==> config.mk <==
export PLATFORM = ihp-sg13g2
export DESIGN_NAME = result_display_driver_flat
export DESIGN_NICKNAME = d
export VERILOG_FILES = /design/src/rtl/display_pkg.sv /design/src/rtl/result_display_driver_if.sv /design/src/rtl/hex_to_seg7.sv /design/src/rtl/result_display_driver.sv /design/src/flat_wrapper.sv
export SDC_FILE = /design/constraint.sdc
export NUM_CORES = 1
export LEC_CHECK = 0
export BUFFER_PORTS_ARGS = -buffer_cell sg13g2_buf_4
export CAP_MARGIN = 30
export CORE_ASPECT_RATIO = 1.2
export CORE_MARGIN = 18
export CORE_UTILIZATION = 55
export CTS_CLUSTER_DIAMETER = 30
export CTS_CLUSTER_SIZE = 5
export DETAILED_ROUTE_END_ITERATION = 8
export PLACE_DENSITY = 0.81
export SYNTH_ARGS = -nofsm -noshare
export SYNTH_HDL_FRONTEND = slang
export SYNTH_SLANG_ARGS = --single-unit
==> constraint.sdc <==
create_clock -name clk -period 3.9 [get_ports clk]
set_clock_uncertainty 0.1 [all_clocks]
set_input_delay 0.585 -clock clk [delete_from_list [all_inputs] [get_ports clk]]
set_output_delay 0.585 -clock clk [all_outputs]
set_load 0.01 [all_outputs]
==> src/rtl/display_pkg.sv <==
// Shared constants for the result display: digit geometry, data widths and
// the active-low seven-segment glyphs in g..a bit order.
package display_pkg;

    localparam int unsigned NUM_DIGITS  = 8;
    localparam int unsigned DIGIT_IDX_W = 3;
    localparam int unsigned NIBBLE_W    = 4;
    localparam int unsigned SEG_W       = 7;
    localparam int unsigned RESULT_W    = 32;
    localparam int unsigned COUNT_W     = 16;
    localparam int unsigned HIST_SEL_W  = 2;
    localparam int unsigned HIST_DEPTH  = 4;

    // Active-low glyphs, bit 6 = g ... bit 0 = a
    localparam logic [SEG_W-1:0] SEG_0     = 7'b1000000;
    localparam logic [SEG_W-1:0] SEG_1     = 7'b1111001;
    localparam logic [SEG_W-1:0] SEG_2     = 7'b0100100;
    localparam logic [SEG_W-1:0] SEG_3     = 7'b0110000;
    localparam logic [SEG_W-1:0] SEG_4     = 7'b0011001;
    localparam logic [SEG_W-1:0] SEG_5     = 7'b0010010;
    localparam logic [SEG_W-1:0] SEG_6     = 7'b0000010;
    localparam logic [SEG_W-1:0] SEG_7     = 7'b1111000;
    localparam logic [SEG_W-1:0] SEG_8     = 7'b0000000;
    localparam logic [SEG_W-1:0] SEG_9     = 7'b0010000;
    localparam logic [SEG_W-1:0] SEG_A     = 7'b0001000;
    localparam logic [SEG_W-1:0] SEG_B     = 7'b0000011;
    localparam logic [SEG_W-1:0] SEG_C     = 7'b1000110;
    localparam logic [SEG_W-1:0] SEG_D     = 7'b0100001;
    localparam logic [SEG_W-1:0] SEG_E     = 7'b0000110;
    localparam logic [SEG_W-1:0] SEG_F     = 7'b0001110;
    localparam logic [SEG_W-1:0] SEG_DASH  = 7'b0111111;
    localparam logic [SEG_W-1:0] SEG_BLANK = 7'b1111111;

endpackage

==> src/rtl/result_display_driver_if.sv <==
// Capture bus from the processor core to the display driver.
//   processor_result  : result word to capture
//   update_display_en : single-cycle capture strobe
//   hist_sel          : history depth select (0 = latest)
interface result_display_driver_if;
    import display_pkg::*;

    logic [RESULT_W-1:0]   processor_result;
    logic                  update_display_en;
    logic [HIST_SEL_W-1:0] hist_sel;

    modport master (output processor_result, update_display_en, hist_sel);
    modport slave  (input  processor_result, update_display_en, hist_sel);
endinterface

==> src/rtl/hex_to_seg7.sv <==
// Combinational nibble to active-low seven-segment glyph decoder.
//   nibble : 4-bit hex value
//   seg_c  : glyph, g..a order, active-low
module hex_to_seg7
    import display_pkg::*;
(
    input  logic [NIBBLE_W-1:0] nibble,
    output logic [SEG_W-1:0]    seg_c
);

    always_comb begin
        seg_c = SEG_BLANK;
        case (nibble)
            4'h0: seg_c = SEG_0;
            4'h1: seg_c = SEG_1;
            4'h2: seg_c = SEG_2;
            4'h3: seg_c = SEG_3;
            4'h4: seg_c = SEG_4;
            4'h5: seg_c = SEG_5;
            4'h6: seg_c = SEG_6;
            4'h7: seg_c = SEG_7;
            4'h8: seg_c = SEG_8;
            4'h9: seg_c = SEG_9;
            4'hA: seg_c = SEG_A;
            4'hB: seg_c = SEG_B;
            4'hC: seg_c = SEG_C;
            4'hD: seg_c = SEG_D;
            4'hE: seg_c = SEG_E;
            4'hF: seg_c = SEG_F;
        endcase
    end

endmodule

==> src/rtl/result_display_driver.sv <==
// Captures processor result words and scans them onto an 8-digit
// multiplexed seven-segment display (hex, digit 0 = least significant nibble).
//   clk, rst      : clock; asynchronous active-low reset
//   bus           : capture bus (result_display_driver_if.slave)
//   seg, dp, an   : registered segment / decimal point / digit enables, active-low
//   result_valid  : a result has been captured since reset
//   capture_count : captures since reset, wrapping 16-bit
// Build option: define DISPLAY_HISTORY_EN to keep the last four captures and
// select among them with hist_sel; otherwise a single capture register is kept.
module result_display_driver
    import display_pkg::*;
#(
    parameter int unsigned REFRESH_DIV = 100000
) (
    input  logic                      clk,
    input  logic                      rst,
    result_display_driver_if.slave    bus,
    output logic [SEG_W-1:0]          seg,
    output logic                      dp,
    output logic [NUM_DIGITS-1:0]     an,
    output logic                      result_valid,
    output logic [COUNT_W-1:0]        capture_count
);

    localparam int unsigned PRESC_W = (REFRESH_DIV > 2) ? $clog2(REFRESH_DIV) : 1;

    logic [PRESC_W-1:0]     presc;
    logic [DIGIT_IDX_W-1:0] digit_idx;
    logic                   presc_tc_c;
    logic [RESULT_W-1:0]    sel_value_c;
    logic                   sel_valid_c;
    logic [NIBBLE_W-1:0]    nibble_c;
    logic [SEG_W-1:0]       glyph_c;

    assign presc_tc_c = (presc == PRESC_W'(REFRESH_DIV - 1));

    // Refresh prescaler and digit scan index
    always_ff @(posedge clk or negedge rst) begin
        if (!rst) begin
            presc     <= '0;
            digit_idx <= '0;
        end else if (presc_tc_c) begin
            presc     <= '0;
            digit_idx <= digit_idx + DIGIT_IDX_W'(1);
        end else begin
            presc     <= presc + PRESC_W'(1);
        end
    end

    // Capture status, common to both storage variants
    always_ff @(posedge clk or negedge rst) begin
        if (!rst) begin
            result_valid  <= 1'b0;
            capture_count <= '0;
        end else if (bus.update_display_en) begin
            result_valid  <= 1'b1;
            capture_count <= capture_count + COUNT_W'(1);
        end
    end

`ifdef DISPLAY_HISTORY_EN
    logic [RESULT_W-1:0]   hist_mem [HIST_DEPTH];
    logic [HIST_DEPTH-1:0] hist_vld;
    logic [HIST_SEL_W-1:0] wr_ptr;
    logic [HIST_SEL_W-1:0] rd_ptr_c;

    // Ring of the most recent captures; wr_ptr points at the oldest slot
    always_ff @(posedge clk or negedge rst) begin
        if (!rst) begin
            hist_mem <= '{default: '0};
            hist_vld <= '0;
            wr_ptr   <= '0;
        end else if (bus.update_display_en) begin
            hist_mem[wr_ptr] <= bus.processor_result;
            hist_vld[wr_ptr] <= 1'b1;
            wr_ptr           <= wr_ptr + HIST_SEL_W'(1);
        end
    end

    // k-th most recent entry sits k+1 slots behind the write pointer
    always_comb begin
        rd_ptr_c    = wr_ptr - HIST_SEL_W'(1) - bus.hist_sel;
        sel_value_c = hist_mem[rd_ptr_c];
        sel_valid_c = hist_vld[rd_ptr_c];
    end
`else
    logic [RESULT_W-1:0] cap_value;
    logic                unused_hist_sel;

    assign unused_hist_sel = ^bus.hist_sel;

    // Single capture register
    always_ff @(posedge clk or negedge rst) begin
        if (!rst) begin
            cap_value <= '0;
        end else if (bus.update_display_en) begin
            cap_value <= bus.processor_result;
        end
    end

    always_comb begin
        sel_value_c = cap_value;
        sel_valid_c = result_valid;
    end
`endif

    assign nibble_c = sel_value_c[{digit_idx, 2'b00} +: NIBBLE_W];

    hex_to_seg7 u_hex_to_seg7 (
        .nibble (nibble_c),
        .seg_c  (glyph_c)
    );

    // Registered display outputs; dark while in reset
    always_ff @(posedge clk or negedge rst) begin
        if (!rst) begin
            seg <= SEG_BLANK;
            an  <= '1;
            dp  <= 1'b1;
        end else begin
            seg <= sel_valid_c ? glyph_c : SEG_DASH;
            an  <= ~(NUM_DIGITS'(1) << digit_idx);
            dp  <= 1'b1;
        end
    end

endmodule

==> src/flat_wrapper.sv <==
// flat-port wrapper written by rule: the top's interface ports become plain ports
module result_display_driver_flat import display_pkg::*;
#(
    parameter int unsigned REFRESH_DIV = 100000
)
  (clk, rst, seg, dp, an, result_valid, capture_count, bus_processor_result, bus_update_display_en, bus_hist_sel);
  result_display_driver_if bus_i ();
  input  logic clk;
  input  logic rst;
  output logic [SEG_W-1:0] seg;
  output logic dp;
  output logic [NUM_DIGITS-1:0] an;
  output logic result_valid;
  output logic [COUNT_W-1:0] capture_count;
  input wire logic [$bits(bus_i.processor_result)-1:0] bus_processor_result;
  input wire logic [$bits(bus_i.update_display_en)-1:0] bus_update_display_en;
  input wire logic [$bits(bus_i.hist_sel)-1:0] bus_hist_sel;
  assign bus_i.processor_result = bus_processor_result;
  assign bus_i.update_display_en = bus_update_display_en;
  assign bus_i.hist_sel = bus_hist_sel;
  result_display_driver #(.REFRESH_DIV(REFRESH_DIV)) u_core (.clk(clk), .rst(rst), .bus(bus_i), .seg(seg), .dp(dp), .an(an), .result_valid(result_valid), .capture_count(capture_count));
endmodule
# --- Word-level counts from Yosys, hierarchy flattened ---
# Memory sizes are Yosys's and may differ from the RTL's.
# Cells that the tools add are included.
op_classes:
  n_addsub: 3
  n_eq_ne: 1
  n_shift: 2
  mux: 2
  bitwise: 1
ops:
  columns: ["operator", "n"]
  rows:
  - ["32-bit by 6-bit indexed part select with 4-bit output", 1]
  - ["17-bit by 1-bit adder with 17-bit output, second input constant", 1]
  - ["17-bit == test, second input constant", 1]
  - ["17-bit two-way mux", 1]
  - ["16-bit by 1-bit adder with 16-bit output, second input constant", 1]
  - ["8-bit NOT", 1]
  - ["1-bit by 3-bit << shifter with 8-bit output, first input constant", 1]
  - ["7-bit two-way mux", 1]
  - ["3-bit by 1-bit adder with 3-bit output, second input constant", 1]
totals:
  register_bits: 84
  rom_bits: 112
  input_bits: 37
  out_inout_bits: 33
  wordCells: 17
  n_memories: 1
memory_table:
  columns: ["memory", "words", "width", "rd", "rd_ports_with_merged_regs", "write_ports", "line_no", "rtl"]
  rows:
  - ["(no name shown)", 16, 7, 1, 0, 0, "hex_to_seg7.sv:13", "case (nibble)"]

# --- Longest topological paths before layout ---
# Gate-level depths: netlist of the first run.
# An unclocked memory read counts as a cell.
logic_depth:
  word_depth: 3
  ltp_mapped: 8
  mapped_depth_nobuf: 6

# --- Hierarchy ---
# Synthesis of the first run repeated with hierarchy kept, for this count alone.
unflattened:
  hier_cells: 307
  hier_area_um2: 6861.9
by_module_without_submodules:
  columns: ["mod", "n_inst", "cells_per_inst", "area_per_inst_um2", "seq_area_each_um2"]
  rows:
  - ["result_display_driver", 1, 273, 6504.6, 4115.1]
  - ["hex_to_seg7", 1, 34, 357.4, 0.0]

# --- Worst setup path before layout of the first run ---
# Ideal clock, no wire load.
synth_path:
  kind: "input port to flip-flop"
  from: "in bus_update_display_en"
  to: "reg u_core.capture_count[15]"
  t_arrival_ps: 1526
  required_time_ps: 3677
  setup_slack_ps: 2151
  stages: 7
  path_buffers: 1
  path_cell_list: "buf_8 > and4_2 > and4_1 > and2_2 > and4_1 > nand3_1 > xnor2_1"
synth_lines:
  columns: ["element", "line_no", "rtl"]
  rows:
  - ["start: declaration", "flat_wrapper.sv:16", "input wire logic [$bits(bus_i.update_display_en)-1:0] bus_update_display_en;"]
  - ["end signal: assignment", "result_display_driver.sv:57", "capture_count <= capture_count + COUNT_W'(1);"]
  - ["end: declaration", "result_display_driver.sv:22", "output logic [COUNT_W-1:0] capture_count"]

# --- Final worst setup path of the first run ---
layout_path:
  from: "reg u_core.digit_idx[1]"
  to: "reg u_core.seg[4]"
layout_between:
  elab_chain_len: 3
layout_lines:
  columns: ["element", "line_no", "rtl"]
  rows:
  - ["start: declaration", "result_display_driver.sv:28", "logic [DIGIT_IDX_W-1:0] digit_idx;"]
  - ["start signal: assignment", "result_display_driver.sv:44", "digit_idx <= digit_idx + DIGIT_IDX_W'(1);"]
  - ["32-bit by 6-bit indexed part select with 4-bit output", "result_display_driver.sv:107", "assign nibble_c = sel_value_c[{digit_idx, 2'b00} +: NIBBLE_W];"]
  - ["memory 16 x 7 bit", null, null]
  - ["7-bit two-way mux", "result_display_driver.sv:121", "seg <= sel_valid_c ? glyph_c : SEG_DASH;"]
  - ["end signal: assignment", "result_display_driver.sv:121", null]
  - ["end: declaration", "result_display_driver.sv:18", "output logic [SEG_W-1:0] seg,"]
# No other way between the ends.
# A chain may end at the register's enable or synchronous reset.

==> results of run 1 <==
[state kept, by name, summed over array words and instances, names as in the netlist]
register and count:
u_core.capture_count 16, u_core.presc 17, u_core.result_valid 1, u_core.an 8, u_core.cap_value 32, u_core.seg 7, u_core.digit_idx 3
[placed cells by master (no fill, tap or decap), drive strengths merged, types with 7 or more instances in the layout]
master,n
a21oi,7
buf,106
dfrbpq,84
inv,36
mux2,42
nand2,18
nand2b,9
nand3,14
nor2,16
nor3,11
o21ai,8
xnor2,19
xor2,15
[critical path: cells and delay by family, from the launching register on]
kind | cells | cell delay, ns
and+or+nand+nor | 3 | 0.53
buffers and inverters | 1 | 0.27
AOI/OAI and AO/OA | 2 | 0.28
DFF | 1 | 0.26
muxes | 1 | 0.19
[through the flow]
| step | instance area, sq um | std cells | utilization, % | worst slack, ns |
|---|---|---|---|---|
| CTS | 8340 | 424 | 67.8 | 2.16 |
| floorplan | 6880 | 316 | - | 2.15 |
| finish | 8340 | 424 | 67.8 | 2.14 |
| global route | 8340 | 424 | 67.8 | 2.03 |
| detailed placement | 7890 | 395 | 64.1 | 1.89 |
| global placement | 7890 | 395 | 64.1 | 1.91 |
[kinds of logic (layout without fill, tap and decap cells)]
kind of cell,count (synthesis),after routing,synth area share [%]
multiplexers,45,45,12.7
AO/OA/AOI/OAI,22,22,3.35
XOR/XNOR,34,34,7.17
buffers and inverters,34,142,3.66
flip-flops,84,84,59.8
AND/OR/NAND/NOR,96,96,13.2
other,1,1,0.105
[power breakdown]
group / internal, mW / switching, mW
registers: 1.24 / 0.0383
logic: 0.111 / 0.0730
clock network: 0.318 / 0.217
[worst max-delay path by stage]
| stage | from | to | cells after the start |
|---|---|---|---|
| after global placement | bus_update_display_en | u_core.cap_value[20]$_DFFE_PN0P_ | 6 |
| after global routing | u_core.digit_idx[1]$_DFFE_PN0P_ | u_core.seg[4]$_DFF_PN1_ | 7 |
| final | u_core.digit_idx[1]$_DFFE_PN0P_ | u_core.seg[4]$_DFF_PN1_ | 7 |
| after detailed placement | bus_update_display_en | u_core.cap_value[24]$_DFFE_PN0P_ | 6 |
| after CTS | u_core.digit_idx[1]$_DFFE_PN0P_ | u_core.seg[4]$_DFF_PN1_ | 7 |
| after floorplan | bus_update_display_en | u_core.capture_count[15]$_DFFE_PN0P_ | 7 |
[routing by layer]
metal | track usage (%) | up-vias | part of all wire, %
Metal3 | 10.8 | 53 | 42
Metal4 | 0.274 | 0 | 3.4
Metal5 | 0 | - | 0
Metal1 | - | 1358 | -
Metal2 | 18.9 | 1112 | 55
[area by class of cell]
type | count | share of cell area [%]
Timing Repair Buffer | 89 | 13.5
Clock buffer | 17 | 4.70
Tie cell | 1 | 0.0870
Inverter | 24 | 1.59
Clock inverter | 12 | 0.783
Multi-Input combinational cell | 197 | 30.1
Sequential cell | 84 | 49.3
==> flow_summary.yaml, run 1 <==
detailed_routing:
  drc: 0
  wl_metal4_um: 360
  wire_per_inst_um: 25.3
  routed_wl_mm: 10.7
  drt_iter0_drc: 134
  first_pass_iters: 4
  vias: 2523
  viasPerCell: 5.95
  metal3_length_mm: 4.52
  wl_metal2_mm: 5.87
  final_antenna_net_count: 0
min_path:
  min_from: "u_core.presc[3]$_DFF_PN0_"
  min_to: "u_core.presc[3]$_DFF_PN0_"
  hp-class: "reg -> reg"
  whs_path_depth: 1
placed_design:
  hpwl_mm: 8.36
  io_buffer_count: 66
  gp_congestion: 0.512
synthesis:
  synth_ff_type: "dfrbpq_1"
  syn_avg_cell_area_sq_um: 21.8
  synthDistinctLibCells: 34
  synth_area_leader_cell: "dfrbpq_1"
  synth.top_cell.area_share_pct: 59.8
  synth_cells: 316
  syn-num-nets: 353
  synthTopCellsByArea: "dfrbpq_1, mux2_1, xnor2_1"
  synthesis.area_sq_mm: 0.00688
  yosysWarnings: 1
  synth-seq-cells: 84
  synth-seq-area-share_pct: 59.8
  synth.most_common_cell: "dfrbpq_1"
  synth_commonest_cells: "dfrbpq_1, mux2_1, inv_1"
clock_network:
  cts_resized: 0
  hold_buffers: 0
  path_clk_slew_ns: 0.03
  numClockSinks: 84
  root_buffer: "buf_4"
  cts_buffer_depth: 2
  cts_setup_buffers: 0
  cts_buffers: 17
  htreeDepth: 4
  tritoncts: "done"
  clock_latency_ns: 0.33
setup_path:
  critPathLaunchType: "flip-flop"
  path_max_fanout: 8
  cp-end-kind: "flip-flop"
  crit_chain: "buf_1, mux2_1, nor3_1, nor3_2, nand2_1, a21o_1, a221oi_1"
  cp.arrival_ns: 1.85
  regToRegSetupSlack_ns: 2.14
  critical_path_required_ns: 3.99
  crit_type: "reg -> reg"
  slowest_stage: "buf_1"
  critical-path-max-stage-delay_ns: 0.27
  rr_worst_depth: 7
  r2r_start: "u_core.digit_idx[1]$_DFFE_PN0P_"
  r2r-end: "u_core.seg[4]$_DFF_PN1_"
sta:
  fin_crit_ns: 1.76
  drv_slew: 0
  max_freq_mhz: 567
  drv_fanout: 1
  finalHoldViolations: 0
  fin_tns_setup_ns: 0
  max_slew_margin_pct: 89.6
  fin_hold_ws_ns: 0.182
  setup_viol: 0
  period_share_pct: 45.2
  tightest_slew_ns: 0.261
  rsz0062_at_grt: "false"
floorplan:
  start_util_pct: 55.9
  rows: 32
  coreArea_sq_mm: 0.0123
  die_h_um: 159
  io_pins: 70
  n_tap_cell: 0
  die_w_um: 138
  design.die.area_sq_mm: 0.0219
power_and_ir_drop:
  fin_total_pwr_mw: 2.00
  p_per_area_mw_per_mm2: 240
  vdd_drop_max_mv: 3.63
  p_leak_nw: 310
global_routing:
  antenna_found_initial: 0
  grt_pass1_wl_mm: 18.0
  grt_max_degree: 17
  globalRoute.totalOverflow: 0
  grt_usage_pct: 7.23
  grt_pass1_vias: 2780
cells_and_area:
  multiInputGateArea_sq_mm: 0.00251
  area.sequential_sq_mm: 0.00412
  fillers: 568
  final_nets: 451
  area_delta_synth_final_pct: 21.2
  drive_gt1_share_pct: 21.0
  diodes: 0
outcome:
  outcome: "finished, violations left"
  violations: "max-fanout violations"
flow_run:
  drv_cap: 0
No activity file was read; power rests on OpenSTA's default activity.
==> inputs of run 2 (changes only) <==
Clock period 3.9 ns to 1.8 ns, I/O delays scaled along.
==> run 2 against run 1 <==
  * The run still ends with max-fanout violations unresolved
  * Fmax rose by 10%
  * Die area did not move
  * Final cell count rose by 3.3%
  * Hold slack got worse by 0.15 ns
==> flow_summary.yaml, run 2 (same netlist as run 1, synthesis figures left out) <==
global_routing:
  grt_max_degree: 17
  grt_pass1_vias: 2718
  antenna_found_initial: 0
  grt_pass1_wl_mm: 17.1
  grt_usage_pct: 6.89
  globalRoute.totalOverflow: 0
setup_path:
  slowest_stage: "dfrbpq_1"
  crit_chain: "buf_2, mux2_1, nor3_1, nor3_2, nand2_1, a21o_1, a221oi_1"
  regToRegSetupSlack_ns: 0.20
  path_max_fanout: 8
  crit_type: "reg -> reg"
  critical_path_required_ns: 1.88
  cp.arrival_ns: 1.69
  crit_family: "simple AND/OR/NAND/NOR gates"
  cp-end-kind: "flip-flop"
  worst-path-buf-inv: 1
  critPathLaunchType: "flip-flop"
  critical-path-max-stage-delay_ns: 0.26
floorplan:
  rows: 32
  coreArea_sq_mm: 0.0123
  die_h_um: 159
  io_pins: 70
  design.die.area_sq_mm: 0.0219
  die_w_um: 138
  start_util_pct: 55.9
  n_tap_cell: 0
clock_network:
  numClockSinks: 84
  cts_resized: 0
  cts_buffers: 17
  root_buffer: "buf_4"
  tritoncts: "done"
  clock_latency_ns: 0.33
  htreeDepth: 4
  cts_buffer_depth: 2
  path_clk_slew_ns: 0.03
sta:
  max_freq_mhz: 624
  fin_ws_ns: 0.198
  drv_slew: 0
  setup_viol: 0
  period_share_pct: 89.0
  rsz0062_at_grt: "false"
  fin_crit_ns: 1.60
  tightest_slew_ns: 0.388
  fin_tns_setup_ns: 0
  finalHoldViolations: 0
  max_slew_margin_pct: 84.5
  drv_fanout: 1
detailed_routing:
  drt_iter0_drc: 125
  drc: 0
  wire_per_inst_um: 24.0
  vias: 2521
  first_pass_iters: 4
  final_antenna_net_count: 0
  routed_wl_mm: 10.5
  viasPerCell: 5.76
cells_and_area:
  final_nets: 465
  final_cell_mix: "dfrbpq_1, buf_4, mux2_1"
  diodes: 0
  drive_gt1_share_pct: 21.2
  largest-register: "u_core.cap_value"
  final_common_cell: "dfrbpq_1"
  largest_reg_flops: 32
  fin_cells: 438
  area_delta_synth_final_pct: 24.3
  design_area_sq_mm: 0.00855
  largestRegisters: "u_core.cap_value (32), u_core.presc (17), u_core.capture_count (16)"
min_path:
  hp-class: "in -> reg"
power_and_ir_drop:
  fin_total_pwr_mw: 4.35
  p_per_area_mw_per_mm2: 509
  vdd_drop_max_mv: 5.39
  p_leak_nw: 303
outcome:
  outcome: "finished, violations left"
  violations: "max-fanout violations"
placed_design:
  placed_cell_area_sq_mm: 0.00792
  hpwl_mm: 8.12
  dpl.cell_count: 398
  place_ws_ns: 0.212
  io_buffer_count: 66
  gp_congestion: 0.505
flow_run:
  drv_cap: 0
[run 2: cell count changes in the layout (fill, tap and decap cells not counted)]
cell / change
buf_1: -1
dlygate4sd3_1: +11
buf_2: +4
[run 2: layout make-up]
| type | count | area [sq um] |
|---|---|---|
| clock buffer | 17 | 392 |
| clock inverter | 12 | 65.3 |
| sequential | 84 | 4120 |
| timing repair buffer | 103 | 1330 |
| inverter | 24 | 132 |
| tie | 1 | 7.26 |
| fill | 539 | 3760 |
| multi-input combinational | 197 | 2510 |
[run 2: metrics by stage]
| step | utilization [%] | hold slack, ns |
|---|---|---|
| 2_1_floorplan | - | 0.159 |
| 3_3_place_gp | 64.3 | 0.172 |
| 3_5_place_dp | 64.3 | 0.178 |
| 4_1_cts | 68.2 | 0.0145 |
| 5_1_grt | 69.5 | -0.000658 |
| 6_report | 69.5 | 0.0279 |
[run 2: worst paths after layout]
kind / start / to / cells past startpoint
worst min register to register: u_core.presc[3]$_DFF_PN0_ / u_core.presc[3]$_DFF_PN0_ / 1
max in group asynchronous: rst / u_core.capture_count[12]$_DFFE_PN0P_ / 3
worst min-delay path: bus_processor_result[11] / u_core.cap_value[11]$_DFFE_PN0P_ / 2
worst max-delay path: u_core.digit_idx[1]$_DFFE_PN0P_ / u_core.seg[4]$_DFF_PN1_ / 7
min in group asynchronous: rst / u_core.cap_value[28]$_DFFE_PN0P_ / 1
worst max register to register: u_core.digit_idx[1]$_DFFE_PN0P_ / u_core.seg[4]$_DFF_PN1_ / 7
[run 2: report_power, final]
group	switching [mW]	internal, mW
Sequential	0.0805	2.69
Clock	0.472	0.689
Combinational	0.160	0.255
[run 2: timing repair]
item	in CTS	in global routing
hold buffers	1	10
setup buffers	0	0
hold endpoints to repair	1	10
[run 2: per-layer routing]
layer	routed length [um]	up-vias	global-route usage, %
Metal1	-	1387	-
Metal2	6030	1082	18.1
Metal3	4270	52	10.4
Metal4	200	0	0
Metal5	0	-	0
==> inputs of run 3 (changes only) <==
Settings changed: PLACE_DENSITY 0.81 to 0.88.
==> run 3 against run 2 <==
  * The flow still finishes with violations (max-fanout violations)
  * Sequential share of layout area is 0.77 points lower
  * Die area stayed put
  * Clock power hardly changed
  * Flip-flop and latch count stayed put
  * Critical path depth stayed put
  * Critical path type unchanged
==> flow_summary.yaml, run 3 (same netlist as run 1, synthesis figures left out) <==
outcome:
  outcome: "finished, violations left"
  violations: "max-fanout violations"
setup_path:
  cp-end-kind: "flip-flop"
  slowest_stage: "dfrbpq_1"
  critPathLaunchType: "flip-flop"
  cp.arrival_ns: 1.69
  critical-path-max-stage-delay_ns: 0.27
  crit_type: "reg -> reg"
  cp_common_cell: "a21o_1"
  crit_chain: "buf_1, nand2b_1, or2_1, a21o_1, nand2_1, a21o_1, a221oi_1"
  critical_path_required_ns: 1.90
  path_max_fanout: 8
power_and_ir_drop:
  vdd_drop_max_mv: 7.44
  switching_share_pct: 16.7
  power.share.clock_pct: 26.6
  pwr-share-comb_pct: 9.9
  p_leak_nw: 300
  p_per_area_mw_per_mm2: 503
  power_frac_seq_pct: 63.4
  p_switching_mw: 0.729
  p_int_mw: 3.65
placed_design:
  hpwl_mm: 8.43
  dpl.cell_count: 399
  gp_congestion: 0.529
  io_buffer_count: 66
sta:
  drv_fanout: 1
  rsz0062_at_grt: "false"
  setup_viol: 0
  max_freq_mhz: 628
  tightest_slew_ns: 0.345
  fin_tns_setup_ns: 0
  finalHoldViolations: 0
  fin_crit_ns: 1.59
  fin_hold_ws_ns: 0.0204
  max_slew_margin_pct: 86.3
  drv_slew: 0
  period_share_pct: 88.5
clock_network:
  tritoncts: "done"
  cts_buffer_depth: 2
  root_buffer: "buf_4"
  cts_setup_buffers: 0
  clock_latency_ns: 0.34
  cts_buffers: 17
  htreeDepth: 4
  path_clk_slew_ns: 0.03
  numClockSinks: 84
cells_and_area:
  final_cell_mix: "dfrbpq_1, buf_4, mux2_1"
  final_common_cell: "dfrbpq_1"
  diodes: 0
  final_nets: 474
  largestRegisters: "u_core.cap_value (32), u_core.presc (17), u_core.capture_count (16)"
  largest_reg_flops: 32
  fin_cells: 447
  largest-register: "u_core.cap_value"
  drive_gt1_share_pct: 20.4
  area_delta_synth_final_pct: 26.3
detailed_routing:
  viasPerCell: 5.93
  metal3_length_mm: 4.56
  vias: 2651
  drc: 0
  routed_wl_mm: 11.6
  final_antenna_net_count: 0
  drt_iter0_drc: 167
  top_layer: "Metal4"
  wire_per_inst_um: 26.0
  first_pass_iters: 4
  wl_metal2_mm: 6.64
  wl_metal4_um: 400
floorplan:
  rows: 32
  n_tap_cell: 0
  design.die.area_sq_mm: 0.0219
  coreArea_sq_mm: 0.0123
  die_w_um: 138
  die_h_um: 159
  io_pins: 70
  start_util_pct: 55.9
global_routing:
  grt_pass1_wl_mm: 17.8
  globalRoute.totalOverflow: 0
  grt_max_degree: 17
  antenna_found_initial: 0
  grt_usage_pct: 7.31
  grt_pass1_vias: 2756
min_path:
  hp-class: "in -> reg"
flow_run:
  drv_cap: 0
## run 3: power groups by stage
stage	clock, mW	sequential, mW	combinational (mW)
4_1_cts	1.18	2.78	0.407
3_3_place_gp	0	2.80	0.392
6_report	1.17	2.78	0.435
2_1_floorplan	0	2.79	0.178
5_1_grt	1.27	2.79	0.472
3_5_place_dp	0	2.80	0.404
## run 3: per-stage QoR
step	util, %	power, mW	area [sq um]	setup WS [ns]
finish	70.6	4.38	8690	0.207
global route	70.6	4.54	8690	0.0493
global placement	64.4	3.19	7930	0.282
CTS	68.1	4.37	8380	0.221
floorplan	-	2.97	6880	0.366
detailed placement	64.4	3.20	7930	0.237
## run 3: layer usage
layer	vias to the layer above	track usage, %
Metal1	1401	-
Metal4	0	0.189
Metal2	1187	19.7
Metal5	-	0
Metal3	63	10.5
## run 3: final timing paths
check                                                           from                                    to  slack (ns)  depth (start not counted)
min in group asynchronous                                        rst  u_core.capture_count[13]$_DFFE_PN0P_        0.41                          2
max in group asynchronous                                        rst      u_core.cap_value[27]$_DFFE_PN0P_        0.67                          4
worst max-delay path                 u_core.digit_idx[1]$_DFFE_PN0P_               u_core.seg[4]$_DFF_PN1_        0.21                          7
worst min register to register  u_core.capture_count[15]$_DFFE_PN0P_  u_core.capture_count[15]$_DFFE_PN0P_        0.19                          1
worst min-delay path                        bus_processor_result[30]      u_core.cap_value[30]$_DFFE_PN0P_        0.02                          2
worst max register to register       u_core.digit_idx[1]$_DFFE_PN0P_               u_core.seg[4]$_DFF_PN1_        0.21                          7
## run 3: area by class of cell
type	instances	area, sq um
Inverter	24	132
Multi-Input combinational cell	197	2510
Clock buffer	17	392
Sequential cell	84	4120
Fill cell	511	3620
Clock inverter	12	65.3
Timing Repair Buffer	112	1470
Tie cell	1	7.26
## run 3: critical path: cells and delay by family, from the launching register on
family | cells | cell delay [ns]
AOI/OAI and AO/OA | 3 | 0.47
and+or+nand+nor | 3 | 0.42
DFF | 1 | 0.27
buffers and inverters | 1 | 0.19
## run 3: repair_timing
action / in CTS / in global routing
endpoints found under the hold margin: 0 / 20
hold buffers: 0 / 19
gates resized for setup: 0 / 0
